<file path="config.mk">
export PLATFORM = ihp-sg13g2
export DESIGN_NAME = multicycle_core_flat
export DESIGN_NICKNAME = d
export VERILOG_FILES = /design/src/rtl/multicycle_core_if.sv /design/src/rtl/multicycle_core.sv /design/src/flat_wrapper.sv
export SDC_FILE = /design/constraint.sdc
export NUM_CORES = 2
export LEC_CHECK = 0
export BUFFER_PORTS_ARGS = -buffer_cell sg13g2_buf_2
export CAP_MARGIN = 0
export CORE_MARGIN = 24
export CORE_UTILIZATION = 45
export CTS_CLUSTER_SIZE = 5
export DETAILED_ROUTE_END_ITERATION = 16
export GPL_ROUTABILITY_DRIVEN = 0
export HOLD_SLACK_MARGIN = 0.03
export PLACE_DENSITY = 0.73
export SLEW_MARGIN = 10
export SYNTH_ARGS = -nofsm -noshare
export SYNTH_HDL_FRONTEND = slang
export SYNTH_SLANG_ARGS = --single-unit
export TNS_END_PERCENT = 20
</file>
<file path="constraint.sdc">
create_clock -name clk -period 2.1 [get_ports clk]
set_input_delay 0 -clock clk [delete_from_list [all_inputs] [get_ports clk]]
set_output_delay 0 -clock clk [all_outputs]
set_load 0.01 [all_outputs]
</file>
<file path="src/rtl/multicycle_core_if.sv">
// Single-port memory handshake between the core (master) and the instruction/data memory (slave).
// The request holds address and data stable until mem_ack; mem_ack is only meaningful while mem_req is high.
interface multicycle_core_if #(
  parameter int WIDTH      = 32,
  parameter int ADDR_WIDTH = 10
);
  logic                  mem_req;
  logic                  mem_we;
  logic [ADDR_WIDTH-1:0] mem_addr;
  logic [WIDTH-1:0]      mem_wdata;
  logic [WIDTH-1:0]      mem_rdata;
  logic                  mem_ack;

  modport master (
    output mem_req, mem_we, mem_addr, mem_wdata,
    input  mem_rdata, mem_ack
  );

  modport slave (
    input  mem_req, mem_we, mem_addr, mem_wdata,
    output mem_rdata, mem_ack
  );
endinterface

</file>
<file path="src/rtl/multicycle_core.sv">
// Multicycle MIPS-subset core: IFETCH/DECODE/EXECUTE/MEMORY/WRITEBACK with sticky HALT/TRAP.
// Zero-wait latency 3 (BEQ/J), 4 (ALU, SW), 5 (LW); each memory wait cycle stalls the FSM by one.
module multicycle_core #(
  parameter int WIDTH      = 32,
  parameter int ADDR_WIDTH = 10,
  parameter int NREGS      = 32
) (
  input  logic                  clk,
  input  logic                  rst_n,
  multicycle_core_if.master     mem,
  input  logic [4:0]            dbg_sel,
  output logic [WIDTH-1:0]      dbg_data,
  output logic [2:0]            stage,
  output logic [ADDR_WIDTH-1:0] pc,
  output logic                  halted,
  output logic                  trap
);
  localparam int IDXW = $clog2(NREGS);

  localparam logic [5:0] OP_RTYPE = 6'h00;
  localparam logic [5:0] OP_J     = 6'h02;
  localparam logic [5:0] OP_BEQ   = 6'h04;
  localparam logic [5:0] OP_ADDI  = 6'h08;
  localparam logic [5:0] OP_LW    = 6'h23;
  localparam logic [5:0] OP_SW    = 6'h2B;
  localparam logic [5:0] OP_HALT  = 6'h3F;

  localparam logic [5:0] F_ADD  = 6'h20;
  localparam logic [5:0] F_ADDU = 6'h21;
  localparam logic [5:0] F_SUB  = 6'h22;
  localparam logic [5:0] F_SUBU = 6'h23;
  localparam logic [5:0] F_AND  = 6'h24;
  localparam logic [5:0] F_OR   = 6'h25;
  localparam logic [5:0] F_SLT  = 6'h2A;

  typedef enum logic [2:0] {
    S_IFETCH    = 3'd0,
    S_DECODE    = 3'd1,
    S_EXECUTE   = 3'd2,
    S_MEMORY    = 3'd3,
    S_WRITEBACK = 3'd4,
    S_HALT      = 3'd5,
    S_TRAP      = 3'd6
  } state_t;

  state_t                state;
  logic [31:0]           ir;
  logic [WIDTH-1:0]      a_r, b_r, res_r;
  logic [ADDR_WIDTH-1:0] addr_r;
  logic [WIDTH-1:0]      regs [NREGS];

  logic [5:0]            opcode, funct;
  logic [IDXW-1:0]       rs_idx, rt_idx, rd_idx, wb_idx;
  logic [WIDTH-1:0]      imm_sx, sum_ab, dif_ab, sum_ai, alu_res;
  logic                  ovf_add, ovf_sub, ovf_ai, alu_ovf, legal;
  logic [ADDR_WIDTH-1:0] br_tgt, j_tgt;

  assign opcode = ir[31:26];
  assign funct  = ir[5:0];
  assign rs_idx = ir[21 +: IDXW];
  assign rt_idx = ir[16 +: IDXW];
  assign rd_idx = ir[11 +: IDXW];
  assign wb_idx = (opcode == OP_RTYPE) ? rd_idx : rt_idx;
  assign imm_sx = {{(WIDTH-16){ir[15]}}, ir[15:0]};

  assign sum_ab  = a_r + b_r;
  assign dif_ab  = a_r - b_r;
  assign sum_ai  = a_r + imm_sx;
  assign ovf_add = (a_r[WIDTH-1] == b_r[WIDTH-1])    && (sum_ab[WIDTH-1] != a_r[WIDTH-1]);
  assign ovf_sub = (a_r[WIDTH-1] != b_r[WIDTH-1])    && (dif_ab[WIDTH-1] != a_r[WIDTH-1]);
  assign ovf_ai  = (a_r[WIDTH-1] == imm_sx[WIDTH-1]) && (sum_ai[WIDTH-1] != a_r[WIDTH-1]);

  // pc already points past the branch when EXECUTE evaluates these targets.
  assign br_tgt = pc + ADDR_WIDTH'({imm_sx, 2'b00});
  assign j_tgt  = ADDR_WIDTH'({ir[25:0], 2'b00});

  always_comb begin
    legal = 1'b0;
    case (opcode)
      OP_RTYPE: begin
        case (funct)
          F_ADD, F_ADDU, F_SUB, F_SUBU, F_AND, F_OR, F_SLT: legal = 1'b1;
          default: legal = 1'b0;
        endcase
      end
      OP_ADDI, OP_LW, OP_SW, OP_BEQ, OP_J: legal = 1'b1;
      default: legal = 1'b0;
    endcase
  end

  always_comb begin
    alu_res = '0;
    alu_ovf = 1'b0;
    if (opcode == OP_RTYPE) begin
      case (funct)
        F_ADD:   begin alu_res = sum_ab; alu_ovf = ovf_add; end
        F_ADDU:  alu_res = sum_ab;
        F_SUB:   begin alu_res = dif_ab; alu_ovf = ovf_sub; end
        F_SUBU:  alu_res = dif_ab;
        F_AND:   alu_res = a_r & b_r;
        F_OR:    alu_res = a_r | b_r;
        F_SLT:   alu_res = {{(WIDTH-1){1'b0}}, ($signed(a_r) < $signed(b_r))};
        default: alu_res = '0;
      endcase
    end else if (opcode == OP_ADDI) begin
      alu_res = sum_ai;
      alu_ovf = ovf_ai;
    end
  end

  assign mem.mem_req   = (state == S_IFETCH) || (state == S_MEMORY);
  assign mem.mem_we    = (state == S_MEMORY) && (opcode == OP_SW);
  assign mem.mem_addr  = (state == S_IFETCH) ? pc : addr_r;
  assign mem.mem_wdata = b_r;

  assign stage    = state;
  assign dbg_data = regs[dbg_sel[IDXW-1:0]];

  always_ff @(posedge clk) begin
    if (!rst_n) begin
      state  <= S_IFETCH;
      pc     <= '0;
      ir     <= '0;
      a_r    <= '0;
      b_r    <= '0;
      res_r  <= '0;
      addr_r <= '0;
      halted <= 1'b0;
      trap   <= 1'b0;
      for (int i = 0; i < NREGS; i++) regs[i] <= '0;
    end else begin
      case (state)
        S_IFETCH: begin
          if (mem.mem_ack) begin
            ir    <= mem.mem_rdata[31:0];
            pc    <= pc + ADDR_WIDTH'(4);
            state <= S_DECODE;
          end
        end
        S_DECODE: begin
          a_r <= regs[rs_idx];
          b_r <= regs[rt_idx];
          if (opcode == OP_HALT) begin
            state  <= S_HALT;
            halted <= 1'b1;
          end else if (!legal) begin
            state <= S_TRAP;
            trap  <= 1'b1;
          end else begin
            state <= S_EXECUTE;
          end
        end
        S_EXECUTE: begin
          res_r  <= alu_res;
          addr_r <= ADDR_WIDTH'(sum_ai);
          case (opcode)
            OP_LW, OP_SW: state <= S_MEMORY;
            OP_BEQ: begin
              if (a_r == b_r) pc <= br_tgt;
              state <= S_IFETCH;
            end
            OP_J: begin
              pc    <= j_tgt;
              state <= S_IFETCH;
            end
            default: begin
              // An overflowing ADD/SUB/ADDI never reaches the register file.
              if (alu_ovf) begin
                state <= S_TRAP;
                trap  <= 1'b1;
              end else begin
                state <= S_WRITEBACK;
              end
            end
          endcase
        end
        S_MEMORY: begin
          if (mem.mem_ack) begin
            if (opcode == OP_SW) begin
              state <= S_IFETCH;
            end else begin
              res_r <= mem.mem_rdata;
              state <= S_WRITEBACK;
            end
          end
        end
        S_WRITEBACK: begin
          if (wb_idx != '0) regs[wb_idx] <= res_r;
          state <= S_IFETCH;
        end
        default: state <= state;
      endcase
    end
  end
endmodule

</file>
<file path="src/flat_wrapper.sv">
// flat-port wrapper written by rule: the top's interface ports become plain ports
module multicycle_core_flat 
#(
  parameter int WIDTH      = 32,
  parameter int ADDR_WIDTH = 10,
  parameter int NREGS      = 32
)
  (clk, rst_n, dbg_sel, dbg_data, stage, pc, halted, trap, mem_mem_req, mem_mem_we, mem_mem_addr, mem_mem_wdata, mem_mem_rdata, mem_mem_ack);
  multicycle_core_if #(.WIDTH(WIDTH), .ADDR_WIDTH(ADDR_WIDTH)) mem_i ();
  input  logic clk;
  input  logic rst_n;
  input  logic [4:0] dbg_sel;
  output logic [WIDTH-1:0] dbg_data;
  output logic [2:0] stage;
  output logic [ADDR_WIDTH-1:0] pc;
  output logic halted;
  output logic trap;
  output wire logic [$bits(mem_i.mem_req)-1:0] mem_mem_req;
  output wire logic [$bits(mem_i.mem_we)-1:0] mem_mem_we;
  output wire logic [$bits(mem_i.mem_addr)-1:0] mem_mem_addr;
  output wire logic [$bits(mem_i.mem_wdata)-1:0] mem_mem_wdata;
  input wire logic [$bits(mem_i.mem_rdata)-1:0] mem_mem_rdata;
  input wire logic [$bits(mem_i.mem_ack)-1:0] mem_mem_ack;
  assign mem_mem_req = mem_i.mem_req;
  assign mem_mem_we = mem_i.mem_we;
  assign mem_mem_addr = mem_i.mem_addr;
  assign mem_mem_wdata = mem_i.mem_wdata;
  assign mem_i.mem_rdata = mem_mem_rdata;
  assign mem_i.mem_ack = mem_mem_ack;
  multicycle_core #(.WIDTH(WIDTH), .ADDR_WIDTH(ADDR_WIDTH), .NREGS(NREGS)) u_core (.clk(clk), .rst_n(rst_n), .mem(mem_i), .dbg_sel(dbg_sel), .dbg_data(dbg_data), .stage(stage), .pc(pc), .halted(halted), .trap(trap));
endmodule
</file>
==> qor.csv <==
stage;metric;value;unit
hold_path;Worst Hold Class;in2reg;
logic_synthesis;Compound-Gate Fraction of Synth Area;11.7;%
floorplan;row cnt;150;
setup_path;R2R setup slack;-0.40;ns
power;sw frac;24.2;%
logic_synthesis;XOR/XNOR Fraction of Synth Area;1.18;%
outcome;failing checks;fanout limit, setup timing;
sta;max-fanout violation count;1;
setup_path;crit end category;flip-flop;
global_routing;number of global-route vias before repair;69600;
power;Pint;63.5;mW
logic_synthesis;mux contribution to synthesized area;23.3;%
sta;clock period minus worst slack;2.50;ns
logic_synthesis;Synth Instances;8755;
hold_path;min-delay src;mem_mem_rdata[18];
logic_synthesis;Yosys warnings;1;
setup_path;RR Startpoint;u_core.mem.mem_wdata[3];
setup_path;Max Fanout on Critical Path;4;
cells_and_area;n_diodes;0;
clock_tree;CTS Buf Count;310;
sta;RSZ-0062 raised after global routing;true;
clock_tree;Worst-path clk slew;0.02;ns
clock_tree;htree depth;6;
placed_design;Detailed Place HPWL;322;mm
cells_and_area;share of post-route cells with drive strength above 1;12.5;%
hold_path;hold path depth;4;
power;Tot Pwr;83.8;mW
cells_and_area;fin area;177000;µm²
route;Via Count;74800;
logic_synthesis;Synth top area share;38.0;%
sta;Worst Setup Slack, final;-0.398;ns
setup_path;Arrival @ worst endpoint;2.79;ns
floorplan;chip width;620;µm
power;Comb power frac;24.1;%
route;Pre-antenna DRT Iters;6;
logic_synthesis;post-synthesis area per instance;16.8;µm²
placed_design;I/O Buffers;128;
placed_design;Post-DP Area;160000;µm²
floorplan;I/O pins;131;
sta;Slew Limit Fails;0;
floorplan;TAP cells;0;
logic_synthesis;Seq cells post-synth;1143;
power;Psw;20.3;mW
global_routing;first-pass GRT wire length;597;mm
sta;setup violators final;27;
logic_synthesis;count of cell types in the netlist;41;
sta;final hold vios;0;
clock_tree;CTS tree;built;
floorplan;Die ar.;385000;µm²
outcome;run status;finished with violations;
cells_and_area;fillers;16400;
cells_and_area;Non-Filler Instances;10100;
power;clock network fraction of total power;38.9;%
logic_synthesis;post-synth top area cell;dfrbpq_1;
route;vias per cell;7.40;
floorplan;Initial Utilization;45.5;%
sta;Slew @ Worst Pin;0.540;ns
floorplan;DIE HEIGHT;620;µm
sta;Slew HR;78.5;%
setup_path;crit path kind;reg2reg;
setup_path;reg2reg end;u_core.res_r[25];
logic_synthesis;simple-gate share of the synthesized area;13.9;%
route;post-route ant nets;0;
global_routing;GRT Util Overall;13.5;%
route;Avg WL per Cell;41.8;µm
route;DR iter-0 viols;7577;
power;Power Dens Cells;474;nW/µm²
setup_path;WP data required;2.39;ns
logic_synthesis;ys flop type;dfrbpq_1;
sta;Tcrit/Tclk final;119;%
global_routing;gr ovfl total;0;
setup_path;Startpoint Class;flip-flop;
clock_tree;clock sinks;1143;
logic_synthesis;most frequent cells after synthesis;buf_1, o21ai_1, dfrbpq_1;
run;max-cap viol count;0;
cells_and_area;synthesis-to-finish area growth;19.9;%
sta;Max Freq;400;MHz
floorplan;Core Area;324000;µm²
logic_synthesis;register area share after synthesis;38.0;%
clock_tree;Root Driver;buf_16;
logic_synthesis;largest family of logic cells by synthesized area;multiplexers;
power;Flop pwr share;37.0;%
clock_tree;CTS max path bufs;4;
cells_and_area;Final Core Density;54.5;%
logic_synthesis;Post-Syn Area;147000;µm²
sta;Max Clock Skew;0.0370;ns
setup_path;R2R cell count;16;
route;final wirelength;423;mm
hold_path;worst-case hold path end point;u_core.ir[18];
power;Leak Pwr;10600;nW
cells_and_area;fin nets;10100;
placed_design;Place WS;-0.277;ns
clock_tree;clock latency on the worst-skew pair;0.47;ns
route;DRC;0;
logic_synthesis;synth top area cells;dfrbpq_1, mux4_1, buf_1;
global_routing;antenna violations before repair;1;
power;peak supply drop;15.9;mV
placed_design;Placed Cells;9674;
logic_synthesis;cell with the most instances after synthesis;buf_1;
global_routing;pin count of the biggest net entering global routing;17;
metal layers:
layer | up-vias | global-route usage [%] | wire [µm]
Metal4 | 229 | 1.67 | 42400
Metal1 | 33700 | - | -
Metal5 | - | 0.187 | 2810
Metal3 | 5253 | 21.5 | 186000
Metal2 | 35600 | 31.5 | 191000
worst max-delay path by stage:
| stage | start | to | slack [ns] | cells past startpoint |
|---|---|---|---|---|
| after floorplan | u_core.a_r[0] | u_core.res_r[31] | 0.005 | 18 |
| after global placement | u_core.a_r[3] | u_core.res_r[28] | -0.22 | 16 |
| after detailed placement | u_core.a_r[3] | u_core.res_r[28] | -0.28 | 16 |
| after CTS | u_core.a_r[3] | u_core.res_r[25] | -0.18 | 16 |
| after global routing | u_core.mem.mem_wdata[4] | u_core.res_r[25] | -0.55 | 16 |
| final | u_core.mem.mem_wdata[3] | u_core.res_r[25] | -0.40 | 16 |
layout by cell type, fill, tap and decap left out, drive strengths merged, types with 84 or more instances in the layout:
cell       n
dfrbpq  1143
o21ai   1279
nand3    759
buf     2206
nand2    910
a21oi    273
nand2b   110
xnor2     84
tiehi   1143
mux2     191
mux4     809
a22oi     97
inv      154
a221oi   103
nor3     130
nor2     319
layout make-up:
cell class                 count  area [µm²]  area share (%)
tie                         1145        8310            4.70
sequential                  1143       56000            31.7
multi-input combinational   5395       74100            41.9
clock buffer                 339       15300            8.65
clock inverter                 1        7.26         0.00411
inverter                     153         835           0.472
timing repair buffer        1934       22200            12.6
registers in the layout, indices dropped and copies added, names as in the netlist:
name	cells
u_core.regs	992
u_core.a_r	32
u_core.ir	32
u_core.mem.mem_wdata	32
u_core.res_r	32
u_core.addr_r	10
u_core.pc	8
u_core.stage	3
u_core.halted	1
u_core.trap	1
cell families (layout without fill, tap and decap cells):
| group | Yosys count | after routing |
|---|---|---|
| AO/OA/AOI/OAI | 1802 | 1802 |
| XOR/XNOR | 120 | 120 |
| buffers and inverters | 2215 | 2427 |
| flip-flops | 1143 | 1143 |
| multiplexers | 1000 | 1000 |
| other | 2 | 1145 |
| AND/OR/NAND/NOR | 2473 | 2473 |
through the flow:
stage	TNS (ns)	hold slack, ns
global route	-10.51	0.0526
floorplan	0	0.109
global placement	-1.77	0.198
CTS	-1.24	0.0368
finish	-5.05	0.245
detailed placement	-2.80	0.206
power by group through the flow:
stage	Clock (mW)	Combinational, mW	Sequential [mW]
5_1_grt	33.3	21.1	31.1
6_report	32.6	20.2	31.0
3_3_place_gp	0	19.0	31.2
2_1_floorplan	0	14.2	30.7
3_5_place_dp	0	19.2	31.2
4_1_cts	32.3	19.5	31.0
what timing repair did:
action                     CTS  global route
pin swaps                   30            34
hold endpoints to repair    77            16
hold buffers                51            16
setup endpoints to repair   26           877
setup buffers                8            23
gates resized for setup     21            72
worst max-delay path, stage by stage (launching register included):
cell and delay, ns:
dfrbpq_2 0.19, a22oi_1 0.11, buf_1 0.10, a221oi_1 0.24, buf_2 0.15, a221oi_1 0.07, buf_2 0.12, o21ai_1 0.18
o21ai_1 0.17, buf_2 0.13, buf_1 0.09, a221oi_1 0.22, a21oi_1 0.13, xor2_1 0.11, nor3_1 0.06, or2_1 0.12
a221oi_1 0.14
Power figures use the tool's default switching activity.
